`config.mk`:
```
export PLATFORM = asap7
export DESIGN_NAME = avr_seq_ctrl_flat
export DESIGN_NICKNAME = d
export VERILOG_FILES = /design/src/rtl/avr_pkg.sv /design/src/rtl/avr_seq_ctrl_if.sv /design/src/rtl/avr_br_decode.sv /design/src/rtl/avr_seq_ctrl.sv /design/src/flat_wrapper.sv
export SDC_FILE = /design/constraint.sdc
export NUM_CORES = 1
export LEC_CHECK = 0
export ABC_AREA = 1
export BUFFER_PORTS_ARGS = -buffer_cell BUFx2_ASAP7_75t_R
export CORE_ASPECT_RATIO = 1.5
export CORE_UTILIZATION = 30
export CORNER = TC
export DETAILED_ROUTE_END_ITERATION = 7
export SETUP_SLACK_MARGIN = 2.0
export SKIP_LAST_GASP = 1
export SLEW_MARGIN = 30
export SYNTH_ARGS = -nofsm -noshare
export SYNTH_HDL_FRONTEND = slang
export SYNTH_HIERARCHICAL = 1
export SYNTH_MINIMUM_KEEP_SIZE = 0
export SYNTH_SLANG_ARGS = --single-unit
```
`constraint.sdc`:
```
# times in ps, capacitances in fF
create_clock -name CLK -period 1130 [get_ports CLK]
set_clock_uncertainty 10 [all_clocks]
set_input_delay 226 -clock CLK [delete_from_list [all_inputs] [get_ports CLK]]
set_output_delay 226 -clock CLK [all_outputs]
set_load 5 [all_outputs]
```
`src/rtl/avr_pkg.sv`:
```
// avr_pkg: shared definitions for the AVR fetch/sequencer slice.
//   - pc_src_e    : fetch PC select encodings
//   - seq_state_e : sequencer FSM states
//   - opcode mask/match pairs for RJMP, BRBS/BRBC, JMP, LD X, ST X
//   - sreg_bit_e  : SREG bit positions {I,T,H,S,V,N,Z,C}
package avr_pkg;

    typedef enum logic [2:0] {
        PC_ZERO = 3'b000,
        PC_HOLD = 3'b001,
        PC_INC  = 3'b010,
        PC_INC2 = 3'b011,
        PC_REL  = 3'b100,
        PC_ABS  = 3'b101
    } pc_src_e;

    typedef enum logic [1:0] {
        ST_BOOT,
        ST_RUN,
        ST_JMP2,
        ST_MEM_WAIT
    } seq_state_e;

    localparam logic [15:0] RJMP_MASK  = 16'hF000;
    localparam logic [15:0] RJMP_MATCH = 16'hC000;
    localparam logic [15:0] BRBX_MASK  = 16'hF800;
    localparam logic [15:0] BRBX_MATCH = 16'hF000;
    localparam logic [15:0] JMP_MASK   = 16'hFE0E;
    localparam logic [15:0] JMP_MATCH  = 16'h940C;
    localparam logic [15:0] LDX_MASK   = 16'hFE0F;
    localparam logic [15:0] LDX_MATCH  = 16'h900C;
    localparam logic [15:0] STX_MASK   = 16'hFE0F;
    localparam logic [15:0] STX_MATCH  = 16'h920C;

    typedef enum int {
        SREG_C = 0,
        SREG_Z = 1,
        SREG_N = 2,
        SREG_V = 3,
        SREG_S = 4,
        SREG_H = 5,
        SREG_T = 6,
        SREG_I = 7
    } sreg_bit_e;

    function automatic logic op_match(input logic [15:0] instr,
                                      input logic [15:0] mask,
                                      input logic [15:0] match);
        return (instr & mask) == match;
    endfunction

endpackage

```
`src/rtl/avr_seq_ctrl_if.sv`:
```
// avr_seq_ctrl_if: sequencer <-> fetch/CPU/data-memory signal bundle.
//   instr, sreg, mem_ack                         : into the sequencer
//   pc_src, jmp, exec_valid, mem_req, mem_we,
//   mem_err                                      : out of the sequencer
// slave  = sequencer side, master = environment (fetch/CPU/memory) side.
interface avr_seq_ctrl_if;
    logic [15:0] instr;
    logic [7:0]  sreg;
    logic        mem_ack;
    logic [2:0]  pc_src;
    logic [15:0] jmp;
    logic        exec_valid;
    logic        mem_req;
    logic        mem_we;
    logic        mem_err;

    modport slave (
        input  instr, sreg, mem_ack,
        output pc_src, jmp, exec_valid, mem_req, mem_we, mem_err
    );

    modport master (
        output instr, sreg, mem_ack,
        input  pc_src, jmp, exec_valid, mem_req, mem_we, mem_err
    );
endinterface

```
`src/rtl/avr_br_decode.sv`:
```
// avr_br_decode: combinational classifier for the control-flow and
// memory opcodes the sequencer cares about.
//   instr_i    : held instruction word
//   sreg_i     : status register
//   is_rjmp_o  : RJMP k12
//   is_br_o    : BRBS/BRBC s,k7
//   br_taken_o : branch condition true
//   rel_off_o  : sign-extended k (k12 for RJMP, k7 for branch) + 1
//   is_jmp_o   : first word of two-word JMP
//   is_ld_o    : LD Rd,X
//   is_st_o    : ST X,Rr
module avr_br_decode
    import avr_pkg::*;
(
    input  logic [15:0] instr_i,
    input  logic [7:0]  sreg_i,
    output logic        is_rjmp_o,
    output logic        is_br_o,
    output logic        br_taken_o,
    output logic [15:0] rel_off_o,
    output logic        is_jmp_o,
    output logic        is_ld_o,
    output logic        is_st_o
);
    logic [15:0] k12_ext;
    logic [15:0] k7_ext;

    assign is_rjmp_o = op_match(instr_i, RJMP_MASK, RJMP_MATCH);
    assign is_br_o   = op_match(instr_i, BRBX_MASK, BRBX_MATCH);
    assign is_jmp_o  = op_match(instr_i, JMP_MASK,  JMP_MATCH);
    assign is_ld_o   = op_match(instr_i, LDX_MASK,  LDX_MATCH);
    assign is_st_o   = op_match(instr_i, STX_MASK,  STX_MATCH);

    // instr[10] = 0 is BRBS (taken on bit set), 1 is BRBC (taken on bit clear)
    assign br_taken_o = (sreg_i[instr_i[2:0]] == ~instr_i[10]);

    assign k12_ext = {{4{instr_i[11]}}, instr_i[11:0]};
    assign k7_ext  = {{9{instr_i[9]}},  instr_i[9:3]};

    // Fetch adds this to the PC of the current word, so +1 lands on PC+k+1
    assign rel_off_o = (is_br_o ? k7_ext : k12_ext) + 16'd1;
endmodule

```
`src/rtl/avr_seq_ctrl.sv`:
```
// avr_seq_ctrl: per-cycle sequencer between fetch and the CPU core.
//   CLK, RST : clock, synchronous active-high reset
//   bus      : avr_seq_ctrl_if.slave (instr/sreg/mem_ack in;
//              pc_src/jmp/exec_valid/mem_req/mem_we/mem_err out)
// Outputs other than mem_err are combinational from state, instr and sreg
// because fetch consumes them in the same cycle.
// TW must satisfy 2**TW > MEM_TIMEOUT.
module avr_seq_ctrl
    import avr_pkg::*;
#(
    parameter int MEM_TIMEOUT = 15,
    parameter int TW          = 4
) (
    input  logic           CLK,
    input  logic           RST,
    avr_seq_ctrl_if.slave  bus
);
    seq_state_e  state_q, state_d;
    logic [TW-1:0] cnt_q, cnt_d;
    logic        mem_err_q, mem_err_d;

    pc_src_e     pc_src;
    logic [15:0] jmp;
    logic        exec_valid, mem_req, mem_we;

    logic        is_rjmp, is_br, br_taken, is_jmp, is_ld, is_st;
    logic [15:0] rel_off;
    logic        timeout;

    avr_br_decode u_dec (
        .instr_i    (bus.instr),
        .sreg_i     (bus.sreg),
        .is_rjmp_o  (is_rjmp),
        .is_br_o    (is_br),
        .br_taken_o (br_taken),
        .rel_off_o  (rel_off),
        .is_jmp_o   (is_jmp),
        .is_ld_o    (is_ld),
        .is_st_o    (is_st)
    );

    assign timeout = (cnt_q == TW'(MEM_TIMEOUT));

    always_comb begin
        pc_src     = PC_ZERO;
        jmp        = 16'h0000;
        exec_valid = 1'b0;
        mem_req    = 1'b0;
        mem_we     = 1'b0;
        state_d    = state_q;
        cnt_d      = cnt_q;
        mem_err_d  = mem_err_q;

        case (state_q)
            ST_BOOT: begin
                state_d = ST_RUN;
            end
            ST_RUN: begin
                if (is_rjmp) begin
                    pc_src     = PC_REL;
                    jmp        = rel_off;
                    exec_valid = 1'b1;
                end else if (is_br) begin
                    exec_valid = 1'b1;
                    if (br_taken) begin
                        pc_src = PC_REL;
                        jmp    = rel_off;
                    end else begin
                        pc_src = PC_INC;
                    end
                end else if (is_jmp) begin
                    pc_src  = PC_INC;
                    state_d = ST_JMP2;
                end else if (is_ld || is_st) begin
                    // Hold fetch so instr stays put for the whole access
                    mem_req = 1'b1;
                    mem_we  = bus.instr[9];
                    pc_src  = PC_HOLD;
                    cnt_d   = '0;
                    state_d = ST_MEM_WAIT;
                end else begin
                    pc_src     = PC_INC;
                    exec_valid = 1'b1;
                end
            end
            ST_JMP2: begin
                pc_src     = PC_ABS;
                jmp        = bus.instr;
                exec_valid = 1'b1;
                state_d    = ST_RUN;
            end
            ST_MEM_WAIT: begin
                mem_req = 1'b1;
                mem_we  = bus.instr[9];
                if (bus.mem_ack) begin
                    // Ack beats a coincident timeout
                    pc_src     = PC_INC;
                    exec_valid = 1'b1;
                    state_d    = ST_RUN;
                end else if (timeout) begin
                    mem_err_d = 1'b1;
                    pc_src    = PC_INC;
                    state_d   = ST_RUN;
                end else begin
                    pc_src = PC_HOLD;
                    cnt_d  = cnt_q + TW'(1);
                end
            end
            default: begin
                state_d = ST_BOOT;
            end
        endcase

        // Reset masks the combinational outputs immediately, so an
        // in-flight request drops in the same cycle.
        if (RST) begin
            pc_src     = PC_ZERO;
            jmp        = 16'h0000;
            exec_valid = 1'b0;
            mem_req    = 1'b0;
            mem_we     = 1'b0;
        end
    end

    always_ff @(posedge CLK) begin
        if (RST) begin
            state_q   <= ST_BOOT;
            cnt_q     <= '0;
            mem_err_q <= 1'b0;
        end else begin
            state_q   <= state_d;
            cnt_q     <= cnt_d;
            mem_err_q <= mem_err_d;
        end
    end

    assign bus.pc_src     = pc_src;
    assign bus.jmp        = jmp;
    assign bus.exec_valid = exec_valid;
    assign bus.mem_req    = mem_req;
    assign bus.mem_we     = mem_we;
    assign bus.mem_err    = mem_err_q;
endmodule
```
`src/flat_wrapper.sv`:
```
// flat-port wrapper written by rule: the top's interface ports become plain ports
module avr_seq_ctrl_flat import avr_pkg::*;
#(
    parameter int MEM_TIMEOUT = 15,
    parameter int TW          = 4
)
  (CLK, RST, bus_instr, bus_sreg, bus_mem_ack, bus_pc_src, bus_jmp, bus_exec_valid, bus_mem_req, bus_mem_we, bus_mem_err);
  avr_seq_ctrl_if bus_i ();
  input  logic CLK;
  input  logic RST;
  input wire logic [$bits(bus_i.instr)-1:0] bus_instr;
  input wire logic [$bits(bus_i.sreg)-1:0] bus_sreg;
  input wire logic [$bits(bus_i.mem_ack)-1:0] bus_mem_ack;
  output wire logic [$bits(bus_i.pc_src)-1:0] bus_pc_src;
  output wire logic [$bits(bus_i.jmp)-1:0] bus_jmp;
  output wire logic [$bits(bus_i.exec_valid)-1:0] bus_exec_valid;
  output wire logic [$bits(bus_i.mem_req)-1:0] bus_mem_req;
  output wire logic [$bits(bus_i.mem_we)-1:0] bus_mem_we;
  output wire logic [$bits(bus_i.mem_err)-1:0] bus_mem_err;
  assign bus_i.instr = bus_instr;
  assign bus_i.sreg = bus_sreg;
  assign bus_i.mem_ack = bus_mem_ack;
  assign bus_pc_src = bus_i.pc_src;
  assign bus_jmp = bus_i.jmp;
  assign bus_exec_valid = bus_i.exec_valid;
  assign bus_mem_req = bus_i.mem_req;
  assign bus_mem_we = bus_i.mem_we;
  assign bus_mem_err = bus_i.mem_err;
  avr_seq_ctrl #(.MEM_TIMEOUT(MEM_TIMEOUT), .TW(TW)) u_core (.CLK(CLK), .RST(RST), .bus(bus_i));
endmodule
```
# [After elaboration in Yosys (flattened, before gate mapping)]
# Index checks and enable logic that the tools add are counted.
[word_totals] word_cells=83 regBits=7 input_bits=27 out_inout_bits=23
[classes] reduce_logical=7 order_cmp=1 n_eq_ne=18 n_bitwise=2 mux=50 add_sub_neg=2
[op_table] cell="$mux 16" n=5
[op_table] cell="$pmux 16 s2" n=1
[op_table] cell="$mux 4" n=6
[op_table] cell="$eq 11x11->1 const B" n=2
[op_table] cell="$mux 3" n=6
[op_table] cell="$mux 1" n=17
[op_table] cell="$add 16x1->16 const B" n=1
[op_table] cell="$mux 2" n=8
[op_table] cell="$eq 10x10->1 const B" n=1
[op_table] cell="$ne 2x2->1 const B" n=5
[op_table] cell="$pmux 3 s3" n=1
[op_table] cell="$eq 4x4->1 const B" n=2
[op_table] cell="$pmux 4 s2" n=1
[op_table] cell="$reduce_and 7->1" n=1
[op_table] cell="$pmux 2 s3" n=1
[op_table] cell="$eq 5x5->1 const B" n=1
[op_table] cell="$add 4x1->4 const B" n=1
[op_table] cell="$eq 2x2->1 const B" n=2
[op_table] cell="$lt 3x4->1 const B" n=1
[op_table] cell="$pmux 1 s2" n=2
[op_table] cell="$reduce_and 4->1" n=1
[op_table] cell="$bmux 1 s3" n=1
[op_table] cell="$ne 3x1->1 const B" n=1
[op_table] cell="$ne 3x2->1 const B" n=1
[op_table] cell="10 further kinds" n=11

# [Longest topological paths before layout]
# Gate-level depths: netlist of the first run.
[depth] word_depth=8 depth_mapped=14 depth_no_buf=12

# [Hierarchy]
# Netlist of the first run, hierarchy kept.
[modules_own_cells] module="avr_br_decode" n_inst=1 area_each_um2=15.119 cells_per_inst=130 seq_area_each_um2=0.000
[modules_own_cells] module="avr_seq_ctrl" n_inst=1 area_each_um2=14.230 cells_per_inst=131 seq_area_each_um2=2.041

# [Worst setup path after synthesis of the first run]
# Ideal clock, no wire load.
[synth_timing] path_type="input -> output" start="input bus_instr[11]" end="output bus_jmp[15]" arrival_ps=482.2 path_slack_ps=411.8 n_path_buf=2 t_required_ps=894.0 stages=14 path_cell_list="INVx2 -> NAND2x2 -> INVx4 -> BUFx12f -> AOI21x1 -> NOR2x2 -> NAND2x1 -> NOR2x2 -> NAND3x2 -> INVx2 -> NOR2x2 -> BUFx2 -> AO21x1 -> AND2x2"
[synth_between] elab_chain_cells=8
[synth_lines] element="start: declaration" line_no="flat_wrapper.sv:11" text="input wire logic [$bits(bus_i.instr)-1:0] bus_instr;"
[synth_lines] element="$eq 5x5->1" line_no="avr_pkg.sv:49" text="return (instr & mask) == match;"
[synth_lines] element="$mux 16 *" line_no="avr_br_decode.sv:41" text="assign rel_off_o = (is_br_o ? k7_ext : k12_ext) + 16'd1;"
[synth_lines] element="$add 16x1->16 *" line_no="avr_br_decode.sv:41"
[synth_lines] element="named net u_core.rel_off[15]" line_no="avr_seq_ctrl.sv:27" text="logic [15:0] rel_off;"
[synth_lines] element="$mux 16" line_no="avr_seq_ctrl.sv:65" text="if (br_taken) begin"
[synth_lines] element="$mux 16" line_no="avr_seq_ctrl.sv:63" text="end else if (is_br) begin"
[synth_lines] element="$mux 16 *" line_no="avr_seq_ctrl.sv:59" text="if (is_rjmp) begin"
[synth_lines] element="$pmux 16 s2 *" line_no="avr_seq_ctrl.sv:54" text="case (state_q)"
[synth_lines] element="$mux 16 *" line_no="avr_seq_ctrl.sv:116" text="if (RST) begin"
[synth_lines] element="end: declaration" line_no="flat_wrapper.sv:15" text="output wire logic [$bits(bus_i.jmp)-1:0] bus_jmp;"
# The timed path passes the listed nets; every way through them passes the cells marked *.

# [Final worst setup path of the first run]
[layout_timing] start="input bus_instr[11]" end="output bus_jmp[14]"
[layout_between] elab_chain_cells=8
[layout_lines] element="$eq 5x5->1" line_no="avr_pkg.sv:49"
[layout_lines] element="$mux 16" line_no="avr_br_decode.sv:41"
[layout_lines] element="$add 16x1->16" line_no="avr_br_decode.sv:41"
[layout_lines] element="$mux 16" line_no="avr_seq_ctrl.sv:65"
[layout_lines] element="$mux 16" line_no="avr_seq_ctrl.sv:63"
[layout_lines] element="$mux 16 *" line_no="avr_seq_ctrl.sv:59"
[layout_lines] element="$pmux 16 s2 *" line_no="avr_seq_ctrl.sv:54"
[layout_lines] element="$mux 16 *" line_no="avr_seq_ctrl.sv:116"
# Mark *: on every way between the ends. The rest lies on a longest branch, timed or not.

==> results of run 1 <==
## per-layer routing
layer,vias up,wire length [um],track usage
M7,-,0,0
M4,27,41,0.01834
M5,0,22,0.01178
M1,928,-,-
M2,1140,216,0.1031
M3,76,332,0.1259
M6,0,0,0
## cell usage after synthesis, drive strengths merged (5+ instances only)
| cell | count | area [um^2] |
|---|---|---|
| NOR2 | 40 | 4.316 |
| INV | 30 | 1.531 |
| AND3 | 26 | 2.289 |
| AO21 | 26 | 2.274 |
| AOI21 | 24 | 2.799 |
| AND2 | 23 | 2.595 |
| NAND2 | 19 | 1.954 |
| BUF | 15 | 1.925 |
| NOR3 | 13 | 2.479 |
| OA21 | 10 | 1.021 |
| OAI21 | 10 | 1.166 |
| XOR2 | 8 | 1.312 |
| DFFHQN | 7 | 2.041 |
| NAND3 | 5 | 1.064 |
## cells by family (layout without fill, tap and decap cells)
family / count (synthesis) / after routing / synth area share
AO/OA/AOI/OAI: 71 / 71 / 0.2514
XOR/XNOR: 9 / 9 / 0.05017
buffers and inverters: 45 / 83 / 0.1177
flip-flops: 7 / 7 / 0.06955
AND/OR/NAND/NOR: 129 / 129 / 0.5112
## worst paths after layout
kind / endpoint / depth (start not counted) / slack (ps) / start
worst max-delay path: bus_jmp[14] / 14 / 329 / bus_instr[11]
worst min-delay path: u_core/cnt_q[3]$_SDFFE_PP0P_ / 1 / 47 / u_core/cnt_q[3]$_SDFFE_PP0P_
worst min register to register: u_core/cnt_q[3]$_SDFFE_PP0P_ / 1 / 47 / u_core/cnt_q[3]$_SDFFE_PP0P_
worst max register to register: u_core/cnt_q[0]$_SDFFE_PP0P_ / 5 / 835 / u_core/state_q[0]$_SDFFE_PP0P_
## sequential cells by signal, indices dropped and copies added, names as in the netlist
name and count:
u_core/cnt_q 4, u_core/bus.mem_err 1, u_core/state_q 2
## power groups by stage
stage               logic, mW  clock network [mW]  registers [mW]
CTS                    0.0157             0.00844         0.00781
finish                 0.0155             0.00836         0.00781
global route           0.0163             0.00877         0.00781
floorplan              0.0131                   0         0.00767
global placement       0.0156                   0         0.00800
detailed placement     0.0156                   0         0.00801
## worst max-delay path, cell delays in order
cell     delay (ps)
BUFx2            19
INVx2            10
NAND2x2          50
INVx4            41
NAND2x2          30
OAI21x1          25
NAND2x2          19
NOR2x2           16
NAND3x2          18
INVx2            17
NOR2x2           16
AO21x1           23
AND2x4           19
BUFx2            27
## through the flow
stage,hold WS (ps),total power [mW],instance area [um^2],util,instances
floorplan,43.43,0.02080,29.35,-,261
global placement,44.72,0.02359,33.56,0.3511,383
detailed placement,45.63,0.02364,33.56,0.3511,383
CTS,46.52,0.03191,33.94,0.3551,387
global route,49.18,0.03289,33.94,0.3551,387
finish,46.57,0.03168,33.94,0.3551,387
## area by class of cell
class,count,area [um^2],area share
well taps,88,2.566,0.07560
clock buffers,4,0.3791,0.01117
inverters,30,1.531,0.04510
multi-input cells,209,23.85,0.7028
repair buffers,49,3.572,0.1052
flip-flops and latches,7,2.041,0.06014
==> metrics.txt, run 1 <==
Comb pwr share 0.490; sequential power share 0.246; Buffers on Ports 49; largest net degree at the start of global routing 24; Post-Syn Instances 261; Seq/Total Area, Yosys 0.06955; internal power 18.87 uW; Final period util 0.7087; pre-CTS setup slack 330.8 ps; fin nets 327; Setup TNS 0 ps; Final setup violation count 0; drc violations 0; unrepaired setup endpoints after global routing false; final wirelength 613 um; Post-CTS Hold Fix Bufs 0; HP Class reg -> reg; Worst EP required 894 ps; worst endpoint data arrival time 565 ps; max-cap check violation count 0; global-route wire length before repair 1010 um; CP startpoint kind input port; grt ovf 0; # IOs 50; Synth Warn # 34; share of layout cells above drive strength 1 0.4181; drt first-iter violations 37; DIE HEIGHT 14.11 um; Pwr Density 933.3 mW/mm^2; Async SR Flop Fraction 0; PnR worst setup slack 329.2 ps; Die Footprint 142.2 um^2; Inserted Clock Buffers 3; Main synth FF type DFFHQNx1; most frequent cells in the layout BUFx2, NOR2x1, AO21x1; Critical Path End Type primary output; Seq cells post-synth 7; Filler Cell Count 522; core area 95.59 um^2; HPWL after DPL 512.9 um; Max transition margin 0.3933; Rows 44; routability cong. 0.5354; clock transition at the registers of the reported paths 13 ps; Initial DRT Pass Iterations 2; syn_area_per_cell 0.1125 um^2; Slew @ Worst Pin 194.1 ps; clock share of power 0.264; Sw Ratio 0.4033; final hold violations 0; latest clock arrival within the worst-skew pair 46 ps; CTS sink cnt 7; Netlist cell types 33; CP Class in -> out; Clock Path Buffers 2; via count 2171; maximum VDD drop 317.7 uV; Sw Pwr 12.78 uW; outcome complete, no violations; CTS resizes 0; post-CTS setup buffer count 0; routed len/inst 1.584 um; vias in the first global route 2274; Slew Limit Fails 0; Mapped Nets 288; P&R area growth vs syn 15.65%; Fmax 1249 MHz; CTS tree done; GRT Resource Usage Total 0.05426; most common cell after layout, fill and taps aside BUFx2; Via density 5.610; antenna cells 0; critical path fanouts, max 14; die width 10.08 um; Mapped Area 29.35 um^2; CTS Root Cell BUFx4; min Tclk post-route 800.8 ps; Leak Pwr 29.58 nW; H-tree lvl count 1; Initial Utilization 0.3071; antenna viol nets, final 0
(Power assumes the default switching activity.)
==> inputs of run 2 (changes only) <==
==> constraint.sdc (replaced) <==
# times in ps, capacitances in fF
create_clock -name CLK -period 830 [get_ports CLK]
set_clock_uncertainty 10 [all_clocks]
set_input_delay 166 -clock CLK [delete_from_list [all_inputs] [get_ports CLK]]
set_output_delay 166 -clock CLK [all_outputs]
set_load 5 [all_outputs]
==> run 2 against run 1 <==
Count of clock-buffer cells in the layout is the same. Critical path depth is the same. Critical path type unchanged. Cell count is the same. Via count grew 0.60%. Total power grew 36%. Core utilization is the same. Highest routed layer unchanged.
==> metrics.txt, run 2 (synthesis results as in run 1) <==
Final setup violation count 0 (unchanged); Min-Delay Endpoint u_core/cnt_q[3]$_SDFFE_PP0P_ (unchanged); core area 95.59 um^2 (unchanged); Filler Cell Count 514 (was 522); CP startpoint kind input port (unchanged); critical path fanouts, max 14 (unchanged); Clock Path Buffers 2 (unchanged); Initial Utilization 0.3071 (unchanged); most used routing layer M3 (unchanged); CTS Root Cell BUFx4 (unchanged); antenna cells 0 (unchanged); H-tree lvl count 1 (unchanged); drc violations 0 (unchanged); drt first-iter violations 31 (was 37); Worst R2R Path Depth 5 (unchanged); fin area 33.94 um^2 (unchanged); hold path start u_core/cnt_q[3]$_SDFFE_PP0P_ (unchanged); Initial DRT Pass Iterations 4 (was 2); maximum VDD drop 388.5 uV (was 317.7 uV); max FFs per register 4 (unchanged); Seq. cell area 2.041 um^2 (unchanged); critical-path cell list BUFx2 -> INVx2 -> NAND2x2 -> INVx4 -> NAND2x2 -> OAI21x1 -> NAND2x2 -> NOR2x2 -> NAND3x2 -> INVx2 -> NOR2x2 -> AO21x1 -> AND2x4 -> BUFx2 (unchanged); Leak Pwr 29.58 nW (unchanged); Inst Count DP 383 (unchanged); post-CTS setup buffer count 0 (unchanged); Multi-input gate area 23.85 um^2 (unchanged); final hold violations 0 (unchanged); register name with the most flops u_core/cnt_q (unchanged); vias in the first global route 2278 (was 2274); Post-DP Area 33.56 um^2 (unchanged); HP Class reg -> reg (unchanged); grt ovf 0 (unchanged); max-cap check violation count 0 (unchanged); pre-CTS setup slack 151.8 ps (was 330.8 ps); most frequent cells in the layout BUFx2, NOR2x1, AO21x1 (unchanged); Crit. Startpoint bus_instr[11] (unchanged); # IOs 50 (unchanged); share of layout cells above drive strength 1 0.4181 (unchanged); CP Class in -> out (unchanged); largest net degree at the start of global routing 24 (unchanged); non-filler cells, final 387 (unchanged); total power 43.08 uW (was 31.68 uW); antenna viol nets, final 0 (unchanged); HPWL after DPL 518 um (was 512.9 um); PnR worst setup slack 150.5 ps (was 329.2 ps); clock transition at the registers of the reported paths 13 ps (about the same); hold path depth 1 (unchanged); fin nets 327 (unchanged); Rows 44 (unchanged); min Tclk post-route 679.5 ps; outcome complete, no violations (unchanged); Pwr Density 1269 mW/mm^2 (was 933.3 mW/mm^2); via count 2184 (was 2171); Slew @ Worst Pin 193.8 ps (was 194.1 ps); Critical Path End Type primary output (unchanged); setup slack, reg-to-reg 533 ps (was 835 ps); worst endpoint data arrival time 504 ps (was 565 ps); routed len/inst 1.592 um (was 1.584 um); worst r2r src u_core/state_q[0]$_SDFFE_PP0P_ (unchanged); die width 10.08 um (unchanged); CTS tree done (unchanged); Setup TNS 0 ps (unchanged); GRT M4 Usage 0.01863 (was 0.01834); Crit Reg-Reg Endpoint u_core/cnt_q[0]$_SDFFE_PP0P_ (unchanged); Die Footprint 142.2 um^2 (unchanged); Worst EP required 654 ps (was 894 ps); CTS resizes 0 (unchanged); P&R area growth vs syn 15.65% (unchanged); final wirelength 616 um (was 613 um); Slew Limit Fails 0 (unchanged); Crit path top cell by count NAND2x2 (unchanged); CTS sink cnt 7 (unchanged); GRT Resource Usage Total 0.05406 (was 0.05426); Buffers on Ports 49 (unchanged); Max transition margin 0.3945 (was 0.3933); Via density 5.643 (was 5.610); routability cong. 0.5355 (was 0.5354); Post-CTS Hold Fix Bufs 0 (unchanged); M3 track demand over resource 0.1244 (was 0.1259); CP max-delay cell NAND2x2 (unchanged); Inserted Clock Buffers 3 (unchanged); DIE HEIGHT 14.11 um (unchanged); M2 Resource Use GR 0.1041 (was 0.1031); global-route wire length before repair 1012 um (was 1010 um); Fmax 1472 MHz; latest clock arrival within the worst-skew pair 46 ps (about the same); most common cell after layout, fill and taps aside BUFx2 (unchanged); Worst path max stage delay 50 ps (about the same); unrepaired setup endpoints after global routing false (unchanged); Final period util 0.8187
==> run 2: worst max path at each step <==
stage                       end  slack (ps)  depth (start not counted)
floorplan           bus_jmp[15]         232                         14
global placement     bus_jmp[9]         153                         13
detailed placement  bus_jmp[14]         152                         14
CTS                 bus_jmp[14]         151                         14
global route        bus_jmp[13]         134                         14
finish              bus_jmp[14]         150                         14
==> run 2: metal layers <==
metal / vias up / routed length [um]
M6: 0 / 0
M2: 1141 / 214
M5: 0 / 23
M4: 25 / 46
M1: 929 / -
M3: 89 / 331
M7: - / 0
==> run 2: per-stage QoR <==
step,util,hold WS [ps]
floorplan,-,43.43
global placement,0.3511,44.72
detailed placement,0.3511,45.54
CTS,0.3551,46.54
global route,0.3551,48.90
finish,0.3551,46.33
==> run 2: cell type report <==
cell class                      instances  share of cell area
Inverter                               30             0.04510
Multi-Input combinational cell        209              0.7028
Sequential cell                         7             0.06014
Tap cell                               88             0.07560
Clock buffer                            4             0.01117
Timing Repair Buffer                   49              0.1052
==> run 2: critical path: cells and delay by family <==
| family | cells | cell delay (ps) |
|---|---|---|
| simple gates | 7 | 167 |
| buf+inv | 5 | 114 |
| compound gates | 2 | 48 |
==> run 2: report_power, final <==
part	internal, mW	leakage, nW	total [mW]	switching (mW)
clock network	0.00761	0.426	0.0114	0.00374
logic	0.00800	27.6	0.0211	0.0131
registers	0.0101	1.54	0.0106	0.000558
==> inputs of run 3 (changes only) <==
==> constraint.sdc (replaced) <==
# times in ps, capacitances in fF
create_clock -name CLK -period 580 [get_ports CLK]
set_clock_uncertainty 10 [all_clocks]
set_input_delay 116 -clock CLK [delete_from_list [all_inputs] [get_ports CLK]]
set_output_delay 116 -clock CLK [all_outputs]
set_load 5 [all_outputs]
==> run 3 against run 2 <==
Combinational power rose by 47%. Largest power group unchanged. Global-route usage rose by 0.14 points. Core utilization increased by 0.55 points. Cell area is 1.5% higher. Total power is 45% higher. First-iteration DRC count increased by 130%.
==> metrics.txt, run 3 (synthesis results as in run 1) <==
CP startpoint kind input port (unchanged); antenna viol nets, final 0 (unchanged); Leak Pwr 30.44 nW (was 29.58 nW); antenna cells 0 (unchanged); vias in the first global route 2252 (was 2278); Rows 44 (unchanged); latest clock arrival within the worst-skew pair 46 ps (about the same); core area 95.59 um^2 (unchanged); fin area 34.47 um^2 (was 33.94 um^2); hold slack 45.73 ps (was 46.33 ps); CP max-delay cell BUFx3 (was NAND2x2); max-cap check violation count 0 (unchanged); CTS sink cnt 7 (unchanged); H-tree lvl count 1 (unchanged); largest net degree at the start of global routing 21 (was 24); via count 2250 (was 2184); global-route wire length before repair 1023 um (was 1012 um); Worst EP required 454 ps (was 654 ps); Inst Count DP 389 (was 383); hold path start u_core/cnt_q[3]$_SDFFE_PP0P_ (unchanged); drc violations 0 (unchanged); GRT Resource Usage Total 0.05547 (was 0.05406); Initial DRT Pass Iterations 3 (was 4); Fmax 1811 MHz; Clock Path Buffers 2 (unchanged); hold path depth 1 (unchanged); min Tclk post-route 552.2 ps; final wirelength 633 um (was 616 um); grt ovf 0 (unchanged); HP Class reg -> reg (unchanged); Die Footprint 142.2 um^2 (unchanged); CP bufs+invs 3 (was 5); most common cell after layout, fill and taps aside BUFx2 (unchanged); register name with the most flops u_core/cnt_q (unchanged); routability cong. 0.5371 (was 0.5355); max FFs per register 4 (unchanged); Initial Utilization 0.3071 (unchanged); setup slack, reg-to-reg 279 ps (was 533 ps); most frequent cells in the layout BUFx2, NOR2x1, AO21x1 (unchanged); critical path fanouts, max 9 (was 14); HPWL after DPL 540.7 um (was 518 um); worst r2r src u_core/state_q[0]$_SDFFE_PP0P_ (unchanged); DR WL M3 337 um (was 331 um); Worst path max stage delay 44 ps (was 50 ps); Critical Path End Type primary output (unchanged); Pwr Density 1810 mW/mm^2 (was 1269 mW/mm^2); Buffers on Ports 49 (unchanged); unrepaired setup endpoints after global routing false (unchanged); M4 Wirelength 40 um (was 46 um); final hold violations 0 (unchanged); highest metal used M5 (unchanged); Final period util 0.9520; share of layout cells above drive strength 1 0.4295 (was 0.4181); Final setup violation count 0 (unchanged); DIE HEIGHT 14.11 um (unchanged); PnR worst setup slack 27.84 ps (was 150.5 ps); Inserted Clock Buffers 3 (unchanged); Layout Utilization 0.3606 (was 0.3551); routed length on M2 236 um (was 214 um); Post-DP Area 34.09 um^2 (was 33.56 um^2); pre-CTS setup slack 29.22 ps (was 151.8 ps); CTS resizes 0 (unchanged); drt first-iter violations 71 (was 31); Worst R2R Path Depth 6 (was 5); Crit Reg-Reg Endpoint u_core/cnt_q[0]$_SDFFE_PP0P_ (unchanged); Max transition margin 0.4458 (was 0.3945); CTS tree done (unchanged); worst endpoint data arrival time 426 ps (was 504 ps); P&R area growth vs syn 17.43% (was 15.65%); CP Class in -> out (unchanged); outcome complete, no violations (unchanged); critical-path cell list BUFx2 -> NAND2x2 -> BUFx3 -> NOR3x1 -> NOR2x1 -> NOR2x2 -> NAND2x1 -> NOR2x2 -> XOR2x2 -> AO21x1 -> AND2x4 -> BUFx2 (was BUFx2 -> INVx2 -> NAND2x2 -> INVx4 -> NAND2x2 -> OAI21x1 -> NAND2x2 -> NOR2x2 -> NAND3x2 -> INVx2 -> NOR2x2 -> AO21x1 -> AND2x4 -> BUFx2); CP delay by family, top simple AND/OR/NAND/NOR gates (unchanged); Slew Limit Fails 0 (unchanged); non-filler cells, final 393 (was 387); Setup TNS 0 ps (unchanged); routed len/inst 1.611 um (was 1.592 um); fin nets 333 (was 327); Post-CTS Hold Fix Bufs 0 (unchanged); total power 62.40 uW (was 43.08 uW); # IOs 50 (unchanged); Via density 5.725 (was 5.643); CTS Root Cell BUFx4 (unchanged); die width 10.08 um (unchanged); maximum VDD drop 747.3 uV (was 388.5 uV); clock transition at the registers of the reported paths 12 ps (was 13 ps); Slew @ Worst Pin 177.3 ps (was 193.8 ps); post-CTS setup buffer count 0 (unchanged); Min-Delay Endpoint u_core/cnt_q[3]$_SDFFE_PP0P_ (unchanged)
run 3: cell types whose count changed in the layout (fill, tap and decap cells not counted):
cell / change
BUFx3: +6
run 3: worst max-delay path by stage:
stage	from	to	slack, ps	cells after the start
after floorplan	bus_instr[11]	bus_jmp[15]	82	14
after global placement	bus_instr[11]	bus_jmp[6]	29	13
after detailed placement	bus_instr[11]	bus_jmp[6]	29	13
after CTS	bus_instr[11]	bus_jmp[6]	28	13
after global routing	bus_instr[14]	bus_jmp[9]	16	13
final	bus_instr[12]	bus_jmp[6]	28	12
run 3: area by class of cell:
cell class	count	area, um^2
fillers	514	61.12
flip-flops and latches	7	2.041
multi-input cells	209	23.85
clock buffers	4	0.3791
repair buffers	55	4.097
well taps	88	2.566
inverters	30	1.531
run 3: per-layer routing:
layer  vias up  global-route usage
M6           0                   0
M1         940                   -
M5           0            0.007953
M2        1208              0.1101
M3          79              0.1289
M4          23             0.01718
M7           -                   0
run 3: power by group:
part / internal (mW) / switching, mW
logic: 0.0120 / 0.0190
registers: 0.0144 / 0.000790
clock network: 0.0109 / 0.00528
